`config.mk`:
```
export PLATFORM = ihp-sg13g2
export DESIGN_NAME = hamming74_serial_decoder
export DESIGN_NICKNAME = d
export VERILOG_FILES = /design/src/rtl/hamming74_serial_decoder.sv
export SDC_FILE = /design/constraint.sdc
export NUM_CORES = 1
export LEC_CHECK = 0
export BUFFER_PORTS_ARGS = -buffer_cell sg13g2_buf_2
export CORE_MARGIN = 18
export CORE_UTILIZATION = 44
export CTS_CLUSTER_SIZE = 6
export DETAILED_ROUTE_END_ITERATION = 10
export PLACE_DENSITY = 0.67
export REMOVE_ABC_BUFFERS = 1
export SYNTH_ARGS = -nofsm -noshare
export SYNTH_HDL_FRONTEND = slang
export SYNTH_SLANG_ARGS = --single-unit
```
`constraint.sdc`:
```
create_clock -name clk -period 1.1 [get_ports clk]
set_input_delay 0.165 -clock clk [delete_from_list [all_inputs] [get_ports clk]]
set_output_delay 0.165 -clock clk [all_outputs]
set_load 0.01 [all_outputs]
```
`src/rtl/hamming74_serial_decoder.sv`:
```
// Receive side of the (7,4) Hamming link: deserialises codewords LSB first,
// corrects single-bit errors and hands the BCD digit out on a valid/ready port.
module hamming74_serial_decoder #(
  parameter int unsigned CNT_W = 8
) (
  input  logic             clk,
  input  logic             rst,
  input  logic             in_bit,
  input  logic             in_valid,
  output logic             in_ready,
  output logic [3:0]       out_data,
  output logic             out_valid,
  input  logic             out_ready,
  output logic             corrected,
  output logic [2:0]       err_pos,
  output logic             range_err,
  output logic [CNT_W-1:0] corr_count
);

  typedef enum logic [1:0] {
    RECV   = 2'd0,
    DECODE = 2'd1,
    OUT    = 2'd2
  } state_t;

  state_t     state;
  state_t     state_next;
  logic [6:0] shreg;
  logic [2:0] bitcnt;
  logic       accept;

  logic [2:0] syndrome;
  logic [7:0] onehot;
  logic [6:0] fixed;
  logic [3:0] fixed_data;

  assign accept = in_valid && in_ready;

  // Syndrome points at the 1-based bad position; bit 0 of the one-hot is the
  // "no error" slot, so dropping it yields the flip mask without a branch.
  always_comb begin
    syndrome[0] = shreg[0] ^ shreg[2] ^ shreg[4] ^ shreg[6];
    syndrome[1] = shreg[1] ^ shreg[2] ^ shreg[5] ^ shreg[6];
    syndrome[2] = shreg[3] ^ shreg[4] ^ shreg[5] ^ shreg[6];
    onehot      = 8'd1 << syndrome;
    fixed       = shreg ^ onehot[7:1];
    fixed_data  = {fixed[6], fixed[5], fixed[4], fixed[2]};
  end

  always_ff @(posedge clk) begin
    if (rst) begin
      state <= RECV;
    end else begin
      state <= state_next;
    end
  end

  always_comb begin
    state_next = state;
    in_ready   = 1'b0;
    case (state)
      RECV: begin
        in_ready = 1'b1;
        if (in_valid && bitcnt == 3'd6) begin
          state_next = DECODE;
        end
      end
      DECODE: begin
        state_next = OUT;
      end
      OUT: begin
        if (out_ready) begin
          state_next = RECV;
        end
      end
      default: begin
        state_next = RECV;
      end
    endcase
  end

  always_ff @(posedge clk) begin
    if (rst) begin
      shreg      <= '0;
      bitcnt     <= '0;
      out_valid  <= 1'b0;
      out_data   <= '0;
      corrected  <= 1'b0;
      err_pos    <= '0;
      range_err  <= 1'b0;
      corr_count <= '0;
    end else begin
      if (accept) begin
        shreg[bitcnt] <= in_bit;
        bitcnt        <= (bitcnt == 3'd6) ? 3'd0 : bitcnt + 3'd1;
      end
      if (state == DECODE) begin
        out_data  <= fixed_data;
        corrected <= (syndrome != 3'd0);
        err_pos   <= syndrome;
        range_err <= (fixed_data > 4'd9);
        out_valid <= 1'b1;
        if (syndrome != 3'd0 && corr_count != {CNT_W{1'b1}}) begin
          corr_count <= corr_count + 1'b1;
        end
      end
      if (state == OUT && out_ready) begin
        out_valid <= 1'b0;
      end
    end
  end

endmodule

```
==> qor.yml, run 1 <==
p_per_area_nw_per_um2: 532
dieArea_sq_um: 14200
htreeDepth: 3
hold_path_class: "in -> reg"
synth_area_leader_cell: "dfrbpq_1"
num-fill-cells: 359
crit_required_ns: 1.20
intPower_w: 0.00184
synth_xor_area_frac: 0.0906
synth_top_area_share: 0.483
synthTopCellsByArea: "dfrbpq_1, xor2_1, nor2_1, nand3_1, mux2_1"
grt.total_usage: 0.0563
globalplace.congestion: 0.454
drc: 0
crit_path_start_kind: "flop"
synthMuxAreaShare: 0.0483
synth_compound_area_frac: 0.0709
setup_tns_ns: -0.229
slew_headroom: 0.925
switching_share: 0.154
grt_most_used_layer: "Metal2"
synthDistinctLibCells: 27
switching_power_w: 0.000337
comb_power_share: 0.055
violations: "setup timing"
setup-violations-final: 10
maxClockFrequency_mhz: 862
wire_per_inst_microns: 17.8
fin_crit_sh: 1.05
synth_cells: 183
use_metal3: 0.0808
die_w_microns: 119
gr-total-overflow: 0
synth-simple-area-share: 0.259
wirelength_microns: 5450
final_util: 0.625
crit_arrival_ns: 1.26
rows: 21
tap_cells: 0
crit_type: "reg -> reg"
die_y_microns: 119
critPathCaptureType: "flop"
p_clk_frac: 0.259
antenna_cells: 0
start_util: 0.465
synth_area_sq_um: 3040
vias_per_cell: 5.02
finalCriticalPeriod_ns: 1.16
maxCapViolCount: 0
clk_pin_slew_ns: 0.04
num_io_pins: 24
hold_viol: 0
use_metal4: 0
firstDrtPassIters: 4
antenna_found_initial: 0
seqPwrFrac: 0.685
seq_area_frac_synth: 0.483
drv_fanout: 0
final_antenna_net_count: 0
synth_seq_cells: 30
final.setup_skew_ns: 0.00723
cts_buffers: 9
worst_slew_pin_slew_ns: 0.189
rsz0062_at_grt: "yes"
io_buffers: 23
fin_ws_ns: -0.0601
metal2_usage: 0.153
final_max_slew_viol_count: 0
core_sq_um: 6550
cts.sinks: 30
nets: 311
syn_to_final_growth_pct: 34.6
cts.hold.buffers_added: 0
root_buffer: "buf_4"
grt_pass1_wl_microns: 8930
dp_hpwl_microns: 4050
vias: 1537
grt_max_degree: 9
drive_gt1_frac: 0.193
clock_latency_ns: 0.22
seqCellArea_sq_um: 1480
yosys_warnings: 1
grt_pass1_vias: 1572
cts_max_path_buffers: 2
synth_comb_area_leader: "simple AND/OR/NAND/NOR gates"
dr.first_iter.drc_count: 95
peakVddDrop_v: 0.00851
status: "finished with violations"
leakage_nw: 171
syn_avg_cell_area_sq_um: 16.6
cts_tree: "built"
multi_input_area_sq_um: 1470
cp_max_fo: 3
==> final cells by class <==
class | count | share of cell area
Sequential cell | 30 | 0.360
Clock inverter | 2 | 0.00266
Tie cell | 30 | 0.0531
Clock buffer | 9 | 0.0319
Inverter | 5 | 0.00664
Multi-Input combinational cell | 139 | 0.360
Timing Repair Buffer | 91 | 0.186
==> critical path: stages, from the launching register on <==
cell,delay (ns)
dfrbpq_2,0.21
buf_8,0.08
xnor2_1,0.09
buf_2,0.11
nand3_1,0.14
a21o_1,0.17
a221oi_1,0.15
nand2b_1,0.09
==> registers in the layout, indices dropped and copies added, names as in the netlist <==
| signal | count |
|---|---|
| corr_count | 8 |
| shreg | 7 |
| out_data | 4 |
| bitcnt | 3 |
| err_pos | 3 |
| state | 2 |
| corrected | 1 |
| out_valid | 1 |
| range_err | 1 |
==> per-layer routing <==
layer / wire length (microns) / vias up / part of all wire
Metal1: - / 868 / -
Metal4: 148 / 0 / 0.027
Metal5: 0 / - / 0
Metal2: 3180 / 644 / 0.58
Metal3: 2120 / 25 / 0.39
==> repair_timing <==
action                                  CTS  global route
pin swaps                                13            15
setup buffers                            15            10
gates resized for setup                  12             7
endpoints found under the setup margin   14            20
==> logic make-up (layout without fill, tap and decap cells) <==
kind of cell / Yosys count / count (layout)
other: 1 / 30
muxes: 8 / 8
DFF: 30 / 30
buffers and inverters: 13 / 107
and+or+nand+nor: 90 / 90
xor gates and xnor gates: 19 / 19
AOI/OAI and AO/OA: 22 / 22
==> synth_stat cells (all sizes together) <==
cell / count
and3: 3
xnor2: 7
nand2b: 2
a21oi: 9
a221oi: 1
nor4: 1
nand2: 13
xor2: 12
nand3: 15
tiehi: 1
nor3: 11
nor2: 22
nand4: 4
nor2b: 4
o21ai: 9
buf: 8
a21o: 3
dfrbpq: 30
or2: 1
and2: 11
and4: 2
mux2: 8
inv: 5
or3: 1
==> power groups by stage <==
stage / Sequential [W] / Combinational, W / Clock, W
floorplan: 0.00151 / 0.0000539 / 0
global placement: 0.00151 / 0.0000989 / 0
detailed placement: 0.00151 / 0.000101 / 0
CTS: 0.00149 / 0.000118 / 0.000591
global route: 0.00149 / 0.000135 / 0.000648
finish: 0.00149 / 0.000120 / 0.000566
==> per-stage QoR <==
stage	power [W]	worst slack [ns]	hold slack, ns	instances	area (sq um)
after floorplan	0.00156	-0.141	0.218	204	3140
after global placement	0.00161	-0.0856	0.289	276	3730
after detailed placement	0.00161	-0.107	0.292	276	3730
after CTS	0.00220	-0.0385	0.134	302	4040
after global routing	0.00228	-0.197	0.123	306	4100
final	0.00218	-0.0601	0.131	306	4100
==> placed cells by master, fill, tap and decap left out <==
master,count
a21o_1,2
a21o_2,1
a21oi_1,8
a21oi_2,1
a221oi_1,1
and2_1,11
and3_1,3
and4_1,2
buf_1,55
buf_2,33
buf_4,10
buf_8,2
dfrbpq_1,26
dfrbpq_2,4
inv_1,7
mux2_1,7
mux2_2,1
nand2_1,11
nand2_2,2
nand2b_1,2
nand3_1,15
nand4_1,4
nor2_1,21
nor2_2,1
nor2b_1,4
nor3_1,7
nor3_2,4
nor4_1,1
o21ai_1,9
or2_1,1
or3_1,1
tiehi,30
xnor2_1,7
xor2_1,12
==> worst paths after layout <==
kind	end	depth (start not counted)	start	slack (ns)
worst max-delay path	range_err	7	shreg[4]	-0.06
worst min-delay path	corr_count[1]	2	rst	0.13
worst max register to register	range_err	7	shreg[4]	-0.06
worst min register to register	range_err	2	range_err	0.30
Power figures use the tool's default switching activity.
==> inputs of run 2 (changes only) <==
==> constraint.sdc (replaced) <==
create_clock -name clk -period 1.05 [get_ports clk]
set_input_delay 0.1575 -clock clk [delete_from_list [all_inputs] [get_ports clk]]
set_output_delay 0.1575 -clock clk [all_outputs]
set_load 0.01 [all_outputs]
==> run 2 against run 1 <==
  * The flow still finishes with violations (setup timing)
  * Cell area rose by 0.27%
  * Final cell count fell by 0.65%
  * Critical path type unchanged
  * Highest routed layer unchanged
  * Sequential power rose by 5%
  * Utilization rose by 0.17 points
  * Setup slack got worse by 0.066 ns
  * Clock power rose by 4.1%
  * Largest cell class is now multi-input gates
  * Non-clock buffer count fell by 2
  * Clock skew fell by 0.0017 ns
  * Register-to-register slack got worse by 0.07 ns
==> qor.yml, run 2 (synthesized netlist as in run 1, its figures left out) <==
grt_pass1_vias: 1548  # was 1572
grt_max_degree: 9  # unchanged
clock_latency_ns: 0.22  # about the same
crit_type: "reg -> reg"  # unchanged
drive_gt1_frac: 0.214  # was 0.193
start_util: 0.465  # unchanged
critPathCaptureType: "flop"  # unchanged
antenna_cells: 0  # unchanged
peakVddDrop_v: 0.00487  # was 0.00851 V
rsz0062_at_grt: "yes"  # unchanged
reg2reg_from: "shreg[4]"  # unchanged
antenna_found_initial: 0  # unchanged
cts_max_path_buffers: 2  # unchanged
switching_share: 0.153  # was 0.154
wl_metal2_microns: 3260  # was 3180 microns
intPower_w: 0.00193  # was 0.00184 W
syn_to_final_growth_pct: 34.9  # was 34.6%
critPathCapture: "range_err"  # unchanged
fin_crit_sh: 1.12  # was 1.05
comb_power_share: 0.053  # was 0.055
slew_headroom: 0.924  # was 0.925
cts_tree: "built"  # unchanged
die_w_microns: 119  # unchanged
crit_required_ns: 1.15  # was 1.20 ns
whs_ns: 0.106  # was 0.131 ns
htreeDepth: 3  # unchanged
timing.rr.end: "range_err"  # unchanged
p_per_area_nw_per_um2: 554  # was 532 nW/um^2
crit_path_start: "shreg[4]"  # unchanged
place_ws_ns: -0.0983  # was -0.107 ns
maxClockFrequency_mhz: 850  # was 862 MHz
status: "finished with violations"  # unchanged
num_io_pins: 24  # unchanged
tap_cells: 0  # unchanged
io_buffers: 23  # unchanged
vias_per_cell: 5.07  # was 5.02
die_y_microns: 119  # unchanged
seqPwrFrac: 0.688  # was 0.685
finalCriticalPeriod_ns: 1.18  # was 1.16 ns
final.setup_skew_ns: 0.00550  # was 0.00723 ns
fin_ws_ns: -0.127  # was -0.0601 ns
drc: 0  # unchanged
dieArea_sq_um: 14200  # unchanged
hold_path_class: "in -> reg"  # unchanged
switching_power_w: 0.000349  # was 0.000337 W
rows: 21  # unchanged
maxCapViolCount: 0  # unchanged
drv_fanout: 0  # unchanged
cts.sinks: 30  # unchanged
setup-violations-final: 14  # was 10
metal3_length_microns: 2160  # was 2120 microns
root_buffer: "buf_4"  # unchanged
dp_hpwl_microns: 4150  # was 4050 microns
wire_per_inst_microns: 18.3  # was 17.8 microns
grt.total_usage: 0.0552  # was 0.0563
top_regs: "corr_count x8, shreg x7, out_data x4"  # unchanged
power.total_w: 0.00228  # was 0.00218 W
cts.hold.buffers_added: 0  # unchanged
metal4WireLength_microns: 135  # was 148 microns
crit_path_start_kind: "flop"  # unchanged
largest_reg_flops: 8  # unchanged
dr.first_iter.drc_count: 61  # was 95
nets: 309  # was 311
vias: 1541  # was 1537
layout_commonest_cell: "buf_1"  # unchanged
core_sq_um: 6550  # unchanged
clk_pin_slew_ns: 0.04  # about the same
rrSetupSlack_ns: -0.13  # was -0.06 ns
leakage_nw: 168  # was 171 nW
globalplace.congestion: 0.456  # was 0.454
firstDrtPassIters: 4  # unchanged
violations: "setup timing"  # unchanged
grt_pass1_wl_microns: 8630  # was 8930 microns
top_register: "corr_count"  # unchanged
gr-total-overflow: 0  # unchanged
cts_buffers: 9  # unchanged
hold_viol: 0  # unchanged
final_max_slew_viol_count: 0  # unchanged
reg2reg_depth: 8  # was 7
cp_max_fo: 4  # was 3
final_antenna_net_count: 0  # unchanged
wirelength_microns: 5560  # was 5450 microns
p_clk_frac: 0.259  # about the same
crit_arrival_ns: 1.28  # was 1.26 ns
worst_slew_pin_slew_ns: 0.190  # was 0.189 ns
mostFrequentLayoutCells: "buf_1, buf_2, tiehi"  # unchanged
run 2: cell type report:
class	instances	area, sq um
clock buffers	9	131
clock inverters	2	10.9
fillers	371	2450
inverters	5	27.2
multi-input cells	139	1490
flip-flops and latches	30	1480
tie cells	30	218
repair buffers	89	753
run 2: through the flow:
step	utilization	setup TNS [ns]	cells	cell area, sq um
global placement	0.575	-0.943	279	3770
detailed placement	0.575	-0.984	279	3770
finish	0.627	-1.28	304	4110
floorplan	-	-1.14	204	3140
global route	0.627	-2.70	304	4110
CTS	0.608	-0.744	297	3980
run 2: worst max-delay path, stage by stage (launching register included):
cell,delay [ns]
dfrbpq_2,0.20
buf_1,0.08
xnor2_1,0.17
buf_1,0.13
nor3_2,0.04
o21ai_1,0.10
xor2_1,0.10
a221oi_1,0.14
nand2b_1,0.09
run 2: worst min-delay path by stage:
stage | startpoint | endpoint | slack, ns | cells after the start
6_report | rst | corr_count[5] | 0.11 | 2
5_1_grt | rst | corr_count[5] | 0.1 | 2
4_1_cts | rst | corr_count[5] | 0.1 | 2
3_5_place_dp | corrected | corrected | 0.29 | 2
3_3_place_gp | corrected | corrected | 0.29 | 2
2_1_floorplan | rst | bitcnt[0] | 0.21 | 1
run 2: repair_timing:
action | in CTS | in global routing
endpoints found under the setup margin | 14 | 21
resized for setup | 8 | 15
pin swaps | 18 | 17
setup buffers | 7 | 7
run 2: power by group through the flow:
stage	Sequential, W	Clock [W]	Combinational (W)
after floorplan	0.00158	0	0.0000564
after global placement	0.00158	0	0.000106
after detailed placement	0.00158	0	0.000106
after CTS	0.00157	0.000606	0.000108
after global routing	0.00157	0.000652	0.000136
final	0.00157	0.000589	0.000121
run 2: metal layers:
layer / part of all wire / up-vias / global-route usage
Metal5: 0 / - / 0
Metal4: 0.024 / 0 / 0
Metal3: 0.39 / 28 / 0.0790
Metal2: 0.59 / 651 / 0.151
Metal1: - / 862 / -
==> inputs of run 3 (changes only) <==
--- a/config.mk
+++ b/config.mk
@@ -11,7 +11,7 @@
 export CTS_CLUSTER_SIZE = 6
 export DETAILED_ROUTE_END_ITERATION = 10
 export PLACE_DENSITY = 0.67
-export REMOVE_ABC_BUFFERS = 1
+export RECOVER_POWER = 50
 export SYNTH_ARGS = -nofsm -noshare
 export SYNTH_HDL_FRONTEND = slang
 export SYNTH_SLANG_ARGS = --single-unit
==> constraint.sdc (replaced) <==
create_clock -name clk -period 1.05 [get_ports clk]
set_input_delay 0.21 -clock clk [delete_from_list [all_inputs] [get_ports clk]]
set_output_delay 0.21 -clock clk [all_outputs]
set_load 0.01 [all_outputs]
==> run 3 against run 2 <==
  * The run still ends with setup timing unresolved
  * Sequential power about the same
  * Via count increased by 1.1%
  * Flip-flop and latch count stayed put
  * Utilization is 1.3 points lower
  * Power is essentially flat
  * Final cell count is 0.66% lower
  * Largest cell class is now registers
  * Highest routed layer unchanged
==> qor.yml, run 3 (synthesized netlist as in run 1, its figures left out) <==
antenna_found_initial: 0  # unchanged
final_antenna_net_count: 0  # unchanged
slew_headroom: 0.915  # was 0.924
status: "finished with violations"  # unchanged
final_util: 0.614  # was 0.627
antenna_cells: 0  # unchanged
cts_buffers: 9  # unchanged
syn_to_final_growth_pct: 32.2  # was 34.9%
cp_slowest_cell: "dfrbpq_2"  # unchanged
die_y_microns: 119  # unchanged
dp_hpwl_microns: 4130  # was 4150 microns
violations: "setup timing"  # unchanged
die_w_microns: 119  # unchanged
grt.total_usage: 0.0586  # was 0.0552
clk_pin_slew_ns: 0.04  # about the same
crit_path_start_kind: "flop"  # unchanged
critPathCaptureType: "flop"  # unchanged
wirelength_microns: 5690  # was 5560 microns
crit_required_ns: 1.14  # was 1.15 ns
cts_tree: "built"  # unchanged
core_sq_um: 6550  # unchanged
fin_ws_ns: -0.133  # was -0.127 ns
fin_crit_sh: 1.13  # was 1.12
largest_reg_flops: 8  # unchanged
peakVddDrop_v: 0.00433  # was 0.00487 V
io_buffers: 23  # unchanged
hold_viol: 0  # unchanged
tap_cells: 0  # unchanged
vias_per_cell: 5.16  # was 5.07
clock_latency_ns: 0.22  # about the same
worst_slew_pin_slew_ns: 0.213  # was 0.190 ns
vias: 1558  # was 1541
grt_max_degree: 9  # unchanged
drive_gt1_frac: 0.156  # was 0.214
path_cells: "xnor2_1, buf_2, nand3_1, a21o_1, nand3_1, buf_1, xor2_1, nor2_1"  # was buf_1, xnor2_1, buf_1, nor3_2, o21ai_1, xor2_1, a221oi_1, nand2b_1
final.setup_skew_ns: 0.00646  # was 0.00550 ns
crit_type: "reg -> reg"  # unchanged
gr-total-overflow: 0  # unchanged
maxClockFrequency_mhz: 846  # was 850 MHz
rows: 21  # unchanged
nets: 307  # was 309
drv_fanout: 0  # unchanged
mostFrequentLayoutCells: "buf_1, tiehi, dfrbpq_1"  # was buf_1, buf_2, tiehi
num-fill-cells: 367  # was 371
maxCapViolCount: 0  # unchanged
cpPeakStageDelay_ns: 0.21  # was 0.20 ns
finalCriticalPeriod_ns: 1.18  # about the same
grt_pass1_wl_microns: 9320  # was 8630 microns
dr.first_iter.drc_count: 63  # was 61
htreeDepth: 3  # unchanged
final_max_slew_viol_count: 0  # unchanged
wire_per_inst_microns: 18.9  # was 18.3 microns
num_io_pins: 24  # unchanged
firstDrtPassIters: 4  # unchanged
drc: 0  # unchanged
p_per_area_nw_per_um2: 566  # was 554 nW/um^2
dieArea_sq_um: 14200  # unchanged
root_buffer: "buf_4"  # unchanged
crit_top_cell: "nand3_1"  # was buf_1
cts.sinks: 30  # unchanged
cts_max_path_buffers: 2  # unchanged
grt_pass1_vias: 1572  # was 1548
final_cell_count_no_fill: 302  # was 304
placed_cells: 270  # was 279
top_regs: "corr_count x8, shreg x7, out_data x4"  # unchanged
rsz0062_at_grt: "yes"  # unchanged
leakage_nw: 175  # was 168 nW
globalplace.congestion: 0.467  # was 0.456
start_util: 0.465  # unchanged
cp_max_fo: 5  # was 4
setup-violations-final: 14  # unchanged
hold_path_class: "in -> reg"  # unchanged
layout_commonest_cell: "buf_1"  # unchanged
crit_arrival_ns: 1.28  # about the same
top_register: "corr_count"  # unchanged
run 3: cell count changes in the layout (fill, tap and decap cells not counted):
cell,delta
nor3_2,-2
a21oi_1,+1
nor2b_1,+1
buf_2,-12
and2_2,-1
buf_1,+12
dfrbpq_1,-1
a21oi_2,-1
dfrbpq_2,+1
nor2b_2,-1
and2_1,+1
buf_8,-1
buf_4,-1
nor3_1,+2
run 3: area by class of cell:
class | instances | area [sq um] | share of cell area
multi-input combinational | 139 | 1460 | 0.364
timing repair buffer | 87 | 693 | 0.172
inverter | 5 | 27.2 | 0.00676
clock inverter | 2 | 10.9 | 0.00271
clock buffer | 9 | 131 | 0.0325
sequential | 30 | 1480 | 0.368
tie | 30 | 218 | 0.0541
run 3: worst paths after layout:
check                  from             to  slack (ns)  cells past startpoint
setup / recovery   shreg[6]  corr_count[0]       -0.13                      8
hold / removal          rst  corr_count[1]        0.19                      2
setup reg to reg   shreg[6]  corr_count[0]       -0.13                      8
hold reg to reg   range_err      range_err        0.29                      2
run 3: critical path: cells and delay by family, from the launching register on:
family | cells | cell delay [ns]
buffers and inverters | 2 | 0.21
AOI/OAI and AO/OA | 1 | 0.15
and+or+nand+nor | 3 | 0.25
DFF | 1 | 0.21
xor gates and xnor gates | 2 | 0.22
run 3: where the power goes:
part / internal [W] / switching, W
Sequential: 0.00156 / 0.00000862
Clock: 0.000318 / 0.000271
Combinational: 0.0000527 / 0.0000695
Total: 0.00193 / 0.000349
run 3: timing repair:
| item | CTS | global route |
|---|---|---|
| hold buffers | 0 | 0 |
| setup endpoints to repair | 16 | 24 |
| pin swaps | 12 | 16 |
| setup buffers | 13 | 9 |
| resized for setup | 11 | 13 |
run 3: metal layers:
metal   track usage  up-vias  wire, microns
Metal1            -      852              -
Metal2        0.161      677           3280
Metal3       0.0828       29           2300
Metal4            0        0            114
Metal5            0        -              0
run 3: per-stage QoR:
step | area [sq um] | setup WS, ns | hold WS, ns | total power (W) | TNS (ns)
detailed placement | 3670 | -0.154 | 0.289 | 0.00168 | -1.31
finish | 4020 | -0.133 | 0.186 | 0.00228 | -1.23
CTS | 3950 | -0.0792 | 0.179 | 0.00228 | -0.731
floorplan | 3260 | -0.164 | 0.300 | 0.00166 | -0.878
global placement | 3670 | -0.122 | 0.288 | 0.00168 | -0.925
global route | 4020 | -0.237 | 0.177 | 0.00237 | -2.67
